### config.mk
export PLATFORM = asap7
export DESIGN_NAME = fa_serial_adder
export DESIGN_NICKNAME = d
export VERILOG_FILES = /design/src/rtl/fa_serial_adder.sv
export SDC_FILE = /design/constraint.sdc
export NUM_CORES = 1
export LEC_CHECK = 0
export ABC_AREA = 1
export ABC_CLOCK_PERIOD_IN_PS = 680
export BUFFER_PORTS_ARGS = -buffer_cell BUFx2_ASAP7_75t_R
export CORE_AREA = 1 1 8 9.9
export CORNER = TC
export DETAILED_ROUTE_END_ITERATION = 6
export DIE_AREA = 0 0 9 10.9
export GPL_TIMING_DRIVEN = 1
export PLACE_DENSITY_LB_ADDON = 0.12
export SETUP_SLACK_MARGIN = 15.0
export SLEW_MARGIN = 20
export SYNTH_ARGS = -nofsm -noshare
export SYNTH_HDL_FRONTEND = slang
export SYNTH_SLANG_ARGS = --single-unit
### constraint.sdc
# times in ps, capacitances in fF
create_clock -name clk -period 680 [get_ports clk]
set_clock_uncertainty 20 [all_clocks]
set_input_delay 102 -clock clk [delete_from_list [all_inputs] [get_ports clk]]
set_output_delay 102 -clock clk [all_outputs]
set_load 5 [all_outputs]
### src/rtl/fa_serial_adder.sv
// -----------------------------------------------------------------------------
// fa_serial_adder
//   Bit-serial WIDTH-bit adder wrapped around a single full adder.
//   A start pulse in IDLE captures a, b and cin. The operands are then
//   consumed LSB first, one bit pair per clock. The full-adder carry is fed
//   back through a register. After WIDTH cycles the assembled sum and the
//   final carry are registered on sum/cout, and done pulses for one cycle.
//
// Ports
//   clk    in   1      rising-edge clock
//   rst_n  in   1      asynchronous active-low reset
//   start  in   1      operation request, sampled only in IDLE
//   a      in   WIDTH  operand A, captured on the accepted start edge
//   b      in   WIDTH  operand B, captured on the accepted start edge
//   cin    in   1      carry-in, captured on the accepted start edge
//   busy   out  1      high while bits are being processed
//   done   out  1      one-cycle pulse when sum/cout are newly valid
//   sum    out  WIDTH  (a+b+cin) mod 2^WIDTH, held until the next completion
//   cout   out  1      carry out of bit WIDTH-1, held with sum
// -----------------------------------------------------------------------------
module fa_serial_adder #(
    parameter int WIDTH = 8
) (
    input  logic             clk,
    input  logic             rst_n,
    input  logic             start,
    input  logic [WIDTH-1:0] a,
    input  logic [WIDTH-1:0] b,
    input  logic             cin,
    output logic             busy,
    output logic             done,
    output logic [WIDTH-1:0] sum,
    output logic             cout
);

    localparam int CNT_W = $clog2(WIDTH + 1);

    typedef enum logic [1:0] {
        ST_IDLE = 2'd0,
        ST_RUN  = 2'd1,
        ST_DONE = 2'd2
    } state_t;

    state_t           r_state;
    state_t           w_state_next;

    logic [WIDTH-1:0] r_a_sr;
    logic [WIDTH-1:0] r_b_sr;
    logic             r_carry;
    logic [CNT_W-1:0] r_cnt;
    logic [WIDTH-1:0] r_sum;
    logic             r_cout;

    logic             w_fa_s;
    logic             w_fa_c;
    logic             w_run;
    logic             w_last;
    logic             w_accept;
    logic [WIDTH-1:0] w_sum_final;

    // Single full adder evaluated on the current LSBs and the carry register.
    assign w_fa_s = r_a_sr[0] ^ r_b_sr[0] ^ r_carry;
    assign w_fa_c = (r_a_sr[0] & r_b_sr[0]) | (r_carry & (r_a_sr[0] ^ r_b_sr[0]));

    assign w_run    = (r_state == ST_RUN);
    assign w_last   = w_run && (r_cnt == CNT_W'(WIDTH - 1));
    assign w_accept = (r_state == ST_IDLE) && start;

    // ---------------------------------------------------------------- FSM
    always_ff @(posedge clk or negedge rst_n) begin
        if (!rst_n) begin
            r_state <= ST_IDLE;
        end else begin
            r_state <= w_state_next;
        end
    end

    always_comb begin
        w_state_next = r_state;
        case (r_state)
            ST_IDLE: if (start)  w_state_next = ST_RUN;
            ST_RUN:  if (w_last) w_state_next = ST_DONE;
            ST_DONE: w_state_next = ST_IDLE;
            default: w_state_next = ST_IDLE;
        endcase
    end

    assign busy = (r_state == ST_RUN);
    assign done = (r_state == ST_DONE);

    // ------------------------------------------------------------ datapath
    always_ff @(posedge clk or negedge rst_n) begin
        if (!rst_n) begin
            r_a_sr  <= '0;
            r_b_sr  <= '0;
            r_carry <= 1'b0;
            r_cnt   <= '0;
            r_sum   <= '0;
            r_cout  <= 1'b0;
        end else if (w_accept) begin
            r_a_sr  <= a;
            r_b_sr  <= b;
            r_carry <= cin;
            r_cnt   <= '0;
        end else if (w_run) begin
            r_a_sr  <= r_a_sr >> 1;
            r_b_sr  <= r_b_sr >> 1;
            r_carry <= w_fa_c;
            r_cnt   <= r_cnt + 1'b1;
            if (w_last) begin
                r_sum  <= w_sum_final;
                r_cout <= w_fa_c;
            end
        end
    end

    // Sum shift register. Only the WIDTH-1 already-computed bits need to be
    // stored: the final sum is the current S bit on top of those.
    generate
        if (WIDTH == 1) begin : gen_s_w1
            assign w_sum_final = w_fa_s;
        end else begin : gen_s_wn
            logic [WIDTH-2:0] r_s_sr;

            assign w_sum_final = {w_fa_s, r_s_sr};

            if (WIDTH == 2) begin : gen_s_w2
                always_ff @(posedge clk or negedge rst_n) begin
                    if (!rst_n) begin
                        r_s_sr <= '0;
                    end else if (w_run) begin
                        r_s_sr <= w_fa_s;
                    end
                end
            end else begin : gen_s_wgt2
                always_ff @(posedge clk or negedge rst_n) begin
                    if (!rst_n) begin
                        r_s_sr <= '0;
                    end else if (w_run) begin
                        r_s_sr <= {w_fa_s, r_s_sr[WIDTH-2:1]};
                    end
                end
            end
        end
    endgenerate

    assign sum  = r_sum;
    assign cout = r_cout;

endmodule

==> flow_summary.yaml, run 1 <==
min_path:
  hp-class: "in2reg"
die:
  ioPinCount: 31
  initial_core_util_pct: 53.6
  die-area_um2: 98.1
  rows: 32
  core_um2: 60.2
  die_h_um: 10.9
  die_w_um: 9
sta:
  max_freq_mhz: 2150
  tightest_slew_ps: 203
  fin_setup_tns_ps: 0
  min_period_ps: 466
  setup_violations: 0
  rsz0062_at_grt: "no"
  slew-limit-headroom_pct: 36.5
  post-route-period-util_pct: 68.5
  drv_slew: 0
  hold_viol_final: 0
pwr:
  finalPower_mw: 0.317
  p_leak_nw: 21.6
  powerDensity_nw_per_um2: 8510
  vdd_drop_max_v: 0.00144
critical_path:
  crit_required_ps: 558
  worstSetupStartpoint: "r_state[1]$_DFFE_PN0P_"
  reg2reg_from: "r_state[1]$_DFFE_PN0P_"
  ff2ff_path_depth: 4
  critPathCaptureType: "output port"
  crit_path_end: "busy"
  crit_arrival_ps: 344
  reg2reg_slack_ps: 354
  r2r-end: "sum[7]$_DFFE_PN0P_"
  crit_fanout: 30
  worstSetupPathType: "reg2out"
  crit_path_start_kind: "flop"
route:
  vias: 1813
  drt_pass1_iterations: 2
  first_iter_violations: 31
  via_per_inst: 5.19
  drc: 0
  drt-m2-wl_um: 166
  wl_um: 434
  routedWlPerCell_um: 1.24
  m3_length_um: 211
  detail-route-antenna-nets: 0
  routed-wl-m4_um: 42
synth:
  synth_cells: 218
  yosysSeqAreaShare_pct: 45.8
  netlist_top_cells_area: "DFFASRHQNx1 46%, NAND2x1 13%, NAND3x1 9.9%"
  synth_top_area_share_pct: 45.8
  synth_warnings: 1
  avgSynthCellArea_um2: 0.148
  syn_area_um2: 32.3
  synth-seq-cells: 39
  synth_top_area_cell: "DFFASRHQNx1"
  netlist-cell-type-count: 25
clock_tree:
  ctsHoldBuffers: 0
  cts_setup_buffers: 0
  clk_path_buf_depth: 2
  clk_pin_slew_ps: 35
  numCtsBuffers: 5
  cts-resized-gates: 0
  cts_tree: "done"
  clk_latency_ps: 53
  root_buffer: "BUFx2"
  clock-sinks: 39
  htree_levels: 2
finish:
  antenna_cells: 0
  syn2layout_area_growth_pct: 15.4
  fin_nets: 305
  layout-drive-gt1-share_pct: 19.3
  fin_util_pct: 61.9
run:
  maxCapViolations: 0
placement:
  portBuffers: 30
  place_hpwl_um: 307
  gp_routability_congestion: 0.517
grt:
  grt_pass1_vias: 1794
  grt-ovfl-total: 0
  grt_use_total_pct: 6.14
  grt_pass1_wl_um: 772
  grt_max_degree: 40
status:
  status: "complete, no violations"
## cell type report
type                       count  area [um^2]
fill                         349         22.9
sequential                    39         14.8
multi-input combinational    126         13.9
timing repair buffer          30         2.19
inverter                      43         2.00
tap                           64         1.87
tie                           39         1.71
clock buffer                   8        0.787
## placed cells by master, fill, tap and decap left out
cell | Yosys | layout
NAND2x1 | 49 | 49
INVx1 | 40 | 40
DFFASRHQNx1 | 39 | 39
TIEHIx1 | 1 | 39
BUFx2 | 1 | 36
NAND3x1 | 20 | 20
NOR2x1 | 15 | 15
OAI21x1 | 12 | 12
AO21x1 | 9 | 9
NAND2x2 | 8 | 8
AOI21x1 | 4 | 4
AO22x2 | 2 | 2
BUFx8 | 0 | 2
INVx3 | 1 | 1
INVx6 | 1 | 1
INVx2 | 1 | 1
NOR2x2 | 1 | 1
AND3x1 | 1 | 1
OA21x2 | 1 | 1
AND2x2 | 1 | 1
OR3x1 | 1 | 1
NAND3x2 | 1 | 1
FAx1 | 1 | 1
## stage by stage
step                      hold slack, ps  area, um^2  instances  setup WS [ps]
after floorplan                     40.1        33.9        256            402
after global placement              42.7        36.5        341            282
after detailed placement            43.2        36.5        341            280
after CTS                           39.3        37.3        349            215
after global routing                36.7        37.3        349            201
final                               41.4        37.3        349            214
## cells in the mapped netlist
| library cell | count |
|---|---|
| NOR2x1 | 15 |
| AO21x1 | 9 |
| AND3x1 | 1 |
| OA21x2 | 1 |
| BUFx3 | 1 |
| BUFx12f | 3 |
| DFFASRHQNx1 | 39 |
| NOR2x2 | 1 |
| AOI21x1 | 4 |
| OR3x1 | 1 |
| INVx6 | 1 |
| BUFx6f | 4 |
| TIEHIx1 | 1 |
| NAND3x2 | 1 |
| BUFx2 | 1 |
| FAx1 | 1 |
| INVx3 | 1 |
| NAND2x1 | 49 |
| AO22x2 | 2 |
| NAND3x1 | 20 |
| NAND2x2 | 8 |
| INVx2 | 1 |
| OAI21x1 | 12 |
| AND2x2 | 1 |
| INVx1 | 40 |
## layer usage
| layer | up-vias | part of all wire, % | GRT usage (%) |
|---|---|---|---|
| M7 | - | 0 | 0 |
| M1 | 743 | - | - |
| M2 | 983 | 38 | 13.1 |
| M3 | 70 | 49 | 12.0 |
| M6 | 0 | 0 | 0 |
| M4 | 17 | 9.7 | 3.07 |
| M5 | 0 | 3.5 | 2.12 |
## report_power, final
part           switching [mW]  internal [mW]
clock network          0.0209         0.0187
registers              0.0138         0.0978
logic                   0.111         0.0544
total                   0.146          0.171
## critical path: stages, from the launching register on
cell and delay [ps]:
DFFASRHQNx1 85, NAND2x2 85, INVx6 57, BUFx2 47
## registers in the layout, summed over array words and instances (netlist names)
signal and cells:
r_state 2, gen_s_wn.r_s_sr 7, r_a_sr 8, r_cnt 4, r_b_sr 8, sum 8, cout 1, r_carry 1
## how the worst min path moves through the flow
stage	cells past startpoint	startpoint	end	slack [ps]
after detailed placement	1	r_cnt[3]$_DFFE_PN0P_	r_cnt[3]$_DFFE_PN0P_	43
after floorplan	1	r_cnt[3]$_DFFE_PN0P_	r_cnt[3]$_DFFE_PN0P_	40
after global routing	2	b[7]	r_b_sr[7]$_DFFE_PN0P_	37
after global placement	1	r_cnt[3]$_DFFE_PN0P_	r_cnt[3]$_DFFE_PN0P_	43
after CTS	2	b[7]	r_b_sr[7]$_DFFE_PN0P_	39
final	2	b[7]	r_b_sr[7]$_DFFE_PN0P_	41
## cell families (layout without fill, tap and decap cells)
| family | Yosys count | count (layout) | synth area share, % |
|---|---|---|---|
| AOI/OAI and AO/OA | 28 | 28 | 9.44 |
| buffers and inverters | 52 | 81 | 10.9 |
| other | 1 | 39 | 0.136 |
| and+or+nand+nor | 97 | 97 | 33.1 |
| adders and majority gates | 1 | 1 | 0.632 |
| DFF | 39 | 39 | 45.8 |
No activity file was read; power rests on OpenSTA's default activity.
==> run 2, diff against run 1 <==
Settings changed: ABC_AREA 1 to 0, ABC_CLOCK_PERIOD_IN_PS 680 to 400, CORE_AREA 1 1 8 9.9 to 1 1 7.7 9.6, DIE_AREA 0 0 9 10.9 to 0 0 8.7 10.6.
Clock period 680 ps to 400 ps, I/O delays scaled along.
==> flow_summary.yaml, run 2 <==
status:
  status: "complete, no violations"
synth:
  synth_common_cells: "40 x INVx1, 39 x DFFASRHQNx1, 17 x AO21x1"
  netlist-cell-type-count: 26
  synthFlopType: "DFFASRHQNx1"
  synth_warnings: 1
  synth_top_area_cell: "DFFASRHQNx1"
  synth_top_area_share_pct: 53.7
  synth_cells: 181
  syn_area_um2: 27.5
  async_flop_share_pct: 100
  netlist_top_cells_area: "DFFASRHQNx1 54%, INVx1 6.4%, AO32x1 6.4%"
  yosysSeqAreaShare_pct: 53.7
  synth_most_common_cell: "INVx1"
  synth-seq-cells: 39
  avgSynthCellArea_um2: 0.152
critical_path:
  crit_fanout: 18
  path_buf_inv: 2
  crit_required_ps: 320
  critPathMaxStageDelay_ps: 97
  worstSetupPathType: "reg2out"
  ff2ff_path_depth: 3
  crit_path_top_delay_cell: "DFFASRHQNx1"
  crit_arrival_ps: 247
  critPathCaptureType: "output port"
  cp_top_family: "flip-flops"
  cp_cell_sequence: "INVx3 > AND2x2 > BUFx2"
  crit_path_start_kind: "flop"
  critical_path_depth: 3
pwr:
  powerDensity_nw_per_um2: 15900
  p_leak_nw: 19.5
  vdd_drop_max_v: 0.00308
clock_tree:
  cts_setup_buffers: 0
  clk_latency_ps: 52
  clk_path_buf_depth: 2
  cts_tree: "done"
  clock-sinks: 39
  root_buffer: "BUFx2"
  clk_pin_slew_ps: 34
  htree_levels: 2
  numCtsBuffers: 5
route:
  vias: 1802
  via_per_inst: 5.81
  wl_um: 457
  drt_pass1_iterations: 3
  routedWlPerCell_um: 1.47
  detail-route-antenna-nets: 0
  first_iter_violations: 44
  drc: 0
grt:
  grt_pass1_vias: 1841
  grt_pass1_wl_um: 800
  grt_use_total_pct: 6.65
  grt_max_degree: 40
  grt-ovfl-total: 0
finish:
  final_cell_mix: "40 x INVx1, 39 x DFFASRHQNx1, 39 x TIEHIx1"
  syn2layout_area_growth_pct: 19.4
  fin_util_pct: 59.1
  mostFrequentLayoutCell: "INVx1"
  antenna_cells: 0
  fin_nets: 268
  layout-drive-gt1-share_pct: 28.6
  fin_area_um2: 32.9
  fill_cells: 338
die:
  die_h_um: 10.6
  die-area_um2: 92.2
  die_w_um: 8.70
  core_um2: 55.6
  rows: 31
  ioPinCount: 31
  initial_core_util_pct: 49.5
sta:
  min_period_ps: 327
  tightest_slew_ps: 170
  max_freq_mhz: 3060
  post-route-period-util_pct: 81.8
  hold_viol_final: 0
  slew-limit-headroom_pct: 46.9
  rsz0062_at_grt: "no"
  fin_setup_tns_ps: 0
  drv_slew: 0
  setup_violations: 0
placement:
  place_area_um2: 31.9
  portBuffers: 30
  place_hpwl_um: 328
  gp_routability_congestion: 0.515
min_path:
  hp-class: "in2async"
run:
  maxCapViolations: 0
[run 2: cell types whose count changed after synthesis, sizes merged, moves of 4 or more]
cell / before / now
AOI21: 4 / 0
NOR2: 16 / 2
OA21: 1 / 16
NAND2: 57 / 0
OR3: 1 / 9
AO32: 0 / 15
OAI21: 12 / 1
BUF: 9 / 13
OR5: 0 / 9
AO21: 9 / 20
NAND3: 21 / 0
[run 2: kinds of logic (layout without fill, tap and decap cells)]
group,Yosys count,in the layout,share of synthesized area (%)
compound gates,57,57,22.3
buf+inv,55,84,12.0
flops,39,39,53.7
simple gates,28,28,11.1
fa+ha+maj,1,1,0.742
other cells,1,39,0.159
[run 2: final timing paths]
| check | start | endpoint | slack (ps) |
|---|---|---|---|
| worst max register to register | r_state[1]$_DFFE_PN0P_ | sum[4]$_DFFE_PN0P_ | 126 |
| worst min-delay path | rst_n | sum[1]$_DFFE_PN0P_ | 13 |
| min in group clk | b[4] | r_b_sr[4]$_DFFE_PN0P_ | 18 |
| worst min register to register | r_a_sr[1]$_DFFE_PN0P_ | r_a_sr[1]$_DFFE_PN0P_ | 48 |
| max in group asynchronous | rst_n | r_a_sr[0]$_DFFE_PN0P_ | 310 |
| worst max-delay path | r_state[1]$_DFFE_PN0P_ | done | 73 |
[run 2: what timing repair did]
action | in CTS | in global routing
resized for setup | 0 | 0
endpoints found under the hold margin | 0 | 2
hold buffers | 0 | 2
[run 2: layout make-up]
cell class	instances	area, um^2	area share, %
inverters	42	1.90	5.76
multi-input cells	86	9.39	28.6
tie cells	39	1.71	5.19
well taps	62	1.81	5.50
clock buffers	8	0.787	2.39
repair buffers	34	2.51	7.63
flip-flops and latches	39	14.8	45.0
[run 2: per-layer routing]
layer	global-route usage (%)	vias to the layer above	wire length (um)
M1	-	713	-
M2	13.2	977	169
M3	14.2	95	229
M4	2.74	17	42
M5	2.24	0	17
M6	0	0	0
M7	0	-	0
[run 2: power breakdown]
| part | internal, mW | switching (mW) |
|---|---|---|
| combinational | 0.116 | 0.137 |
| sequential | 0.182 | 0.0212 |
| clock | 0.0318 | 0.0355 |
[run 2: through the flow]
step | setup WS [ps] | cells | power (mW) | hold slack, ps
after CTS | 71.9 | 308 | 0.527 | 0.180
after floorplan | 164 | 219 | 0.430 | 18.8
after global placement | 136 | 300 | 0.459 | 49.7
after global routing | 61.8 | 310 | 0.545 | 13.4
after detailed placement | 134 | 300 | 0.460 | 49.7
final | 72.8 | 310 | 0.524 | 13.4
[run 2: worst register-to-register path, stage delays in order (launching register included)]
cell,delay [ps]
DFFASRHQNx1,97
BUFx3,49
AND5x2,60
OA21x2,31
==> run 3, diff against run 2 <==
Settings changed: ABC_CLOCK_PERIOD_IN_PS 400 to 300.
Clock period 400 ps to 300 ps, I/O delays scaled along.
==> flow_summary.yaml, run 3 (synthesized netlist as in run 2, its figures left out) <==
finish:
  final_cells: 315
  final_cell_mix: "40 x INVx1, 39 x BUFx2, 39 x DFFASRHQNx1, 39 x TIEHIx1, 17 x AO21x1"
  fin_nets: 275
  mostFrequentLayoutCell: "INVx1"
  antenna_cells: 0
  layout-drive-gt1-share_pct: 30.0
  fin_util_pct: 59.7
  syn2layout_area_growth_pct: 20.6
sta:
  tightest_slew_ps: 168
  rsz0062_at_grt: "no"
  post-route-period-util_pct: 91.6
  holdWs_ps: -1.42
  drv_slew: 0
  max_freq_mhz: 3640
  setup_violations: 0
  min_period_ps: 275
  fin_setup_tns_ps: 0
  slew-limit-headroom_pct: 47.4
  hold_viol_final: 2
  setup_ws_ps: 25.1
status:
  violations: "hold timing"
  status: "finished, violations left"
placement:
  post-place-ws_ps: 52.5
  gp_routability_congestion: 0.503
  place_hpwl_um: 337
  portBuffers: 30
  dp_cells: 302
die:
  die_h_um: 10.6
  ioPinCount: 31
  die_w_um: 8.70
  core_um2: 55.6
  initial_core_util_pct: 49.5
  rows: 31
  die-area_um2: 92.2
clock_tree:
  numCtsBuffers: 5
  clock-sinks: 39
  cts_tree: "done"
  clk_latency_ps: 52
  clk_path_buf_depth: 2
  htree_levels: 2
  root_buffer: "BUFx2"
  clk_pin_slew_ps: 32
critical_path:
  crit_path_start_kind: "flop"
  crit_fanout: 6
  crit_required_ps: 235
  critPathCaptureType: "output port"
  crit_arrival_ps: 210
  worstSetupPathType: "reg2out"
route:
  routedWlPerCell_um: 1.54
  first_iter_violations: 69
  detail-route-antenna-nets: 0
  via_per_inst: 6.02
  wl_um: 484
  drc: 0
  drt_pass1_iterations: 4
  vias: 1895
grt:
  grt_pass1_vias: 1817
  grt_use_total_pct: 7.04
  grt_pass1_wl_um: 837
  grt-ovfl-total: 0
  grt_max_degree: 40
pwr:
  p_leak_nw: 20.1
  vdd_drop_max_v: 0.00341
  powerDensity_nw_per_um2: 20600
run:
  maxCapViolations: 0
min_path:
  hp-class: "in2async"
[run 3: cell types whose count changed in the layout (fill, tap and decap cells not counted)]
cell / before / now
BUFx3: 2 / 8
BUFx8: 2 / 0
AND2x2: 2 / 1
AND2x4: 0 / 1
BUFx2: 38 / 39
[run 3: power breakdown]
part	internal [mW]	switching [mW]
sequential	0.243	0.0281
combinational	0.163	0.186
clock	0.0204	0.0446
total	0.426	0.259
[run 3: through the flow]
step	total power [mW]	area, um^2
after detailed placement	0.618	32.1
after floorplan	0.574	29.2
after global routing	0.712	33.2
after CTS	0.686	33.0
final	0.685	33.2
after global placement	0.614	32.1
[run 3: critical path, cell delays in order (launching register included)]
cell and delay [ps]:
DFFASRHQNx1 75, BUFx3 32, AND2x2 23, BUFx2 27
[run 3: repair_timing]
action / 4_1_cts / 5_1_grt
setup buffers: 3 / 0
endpoints found under the setup margin: 2 / 1
endpoints found under the hold margin: 2 / 2
resized for setup: 1 / 1
hold buffers: 2 / 2
[run 3: routing by layer]
layer	vias to the layer above	track usage [%]	wire length, um
M4	19	2.65	42
M6	0	0	0
M7	-	0	0
M1	725	-	-
M2	1039	14.1	160
M3	112	15.2	263
M5	0	2.38	17
[run 3: final timing paths]
path | startpoint | to | slack, ps | depth (start not counted)
setup / recovery | r_state[0]$_DFFE_PN0P_ | done | 25 | 3
hold / removal | rst_n | cout$_DFFE_PN0P_ | -1 | 1
setup reg to reg | r_state[1]$_DFFE_PN0P_ | r_cnt[1]$_DFFE_PN0P_ | 58 | 4
hold reg to reg | r_a_sr[1]$_DFFE_PN0P_ | r_a_sr[1]$_DFFE_PN0P_ | 49 | 2
max in group asynchronous | rst_n | r_b_sr[2]$_DFFE_PN0P_ | 225 | 1
min in group clk | b[3] | r_b_sr[3]$_DFFE_PN0P_ | 3 | 3
[run 3: cell type report]
| class | instances | area (um^2) |
|---|---|---|
| well taps | 62 | 1.81 |
| inverters | 42 | 1.90 |
| clock buffers | 6 | 0.437 |
| flip-flops and latches | 39 | 14.8 |
| tie cells | 39 | 1.71 |
| repair buffers | 41 | 3.11 |
| multi-input cells | 86 | 9.45 |
| fillers | 322 | 22.4 |
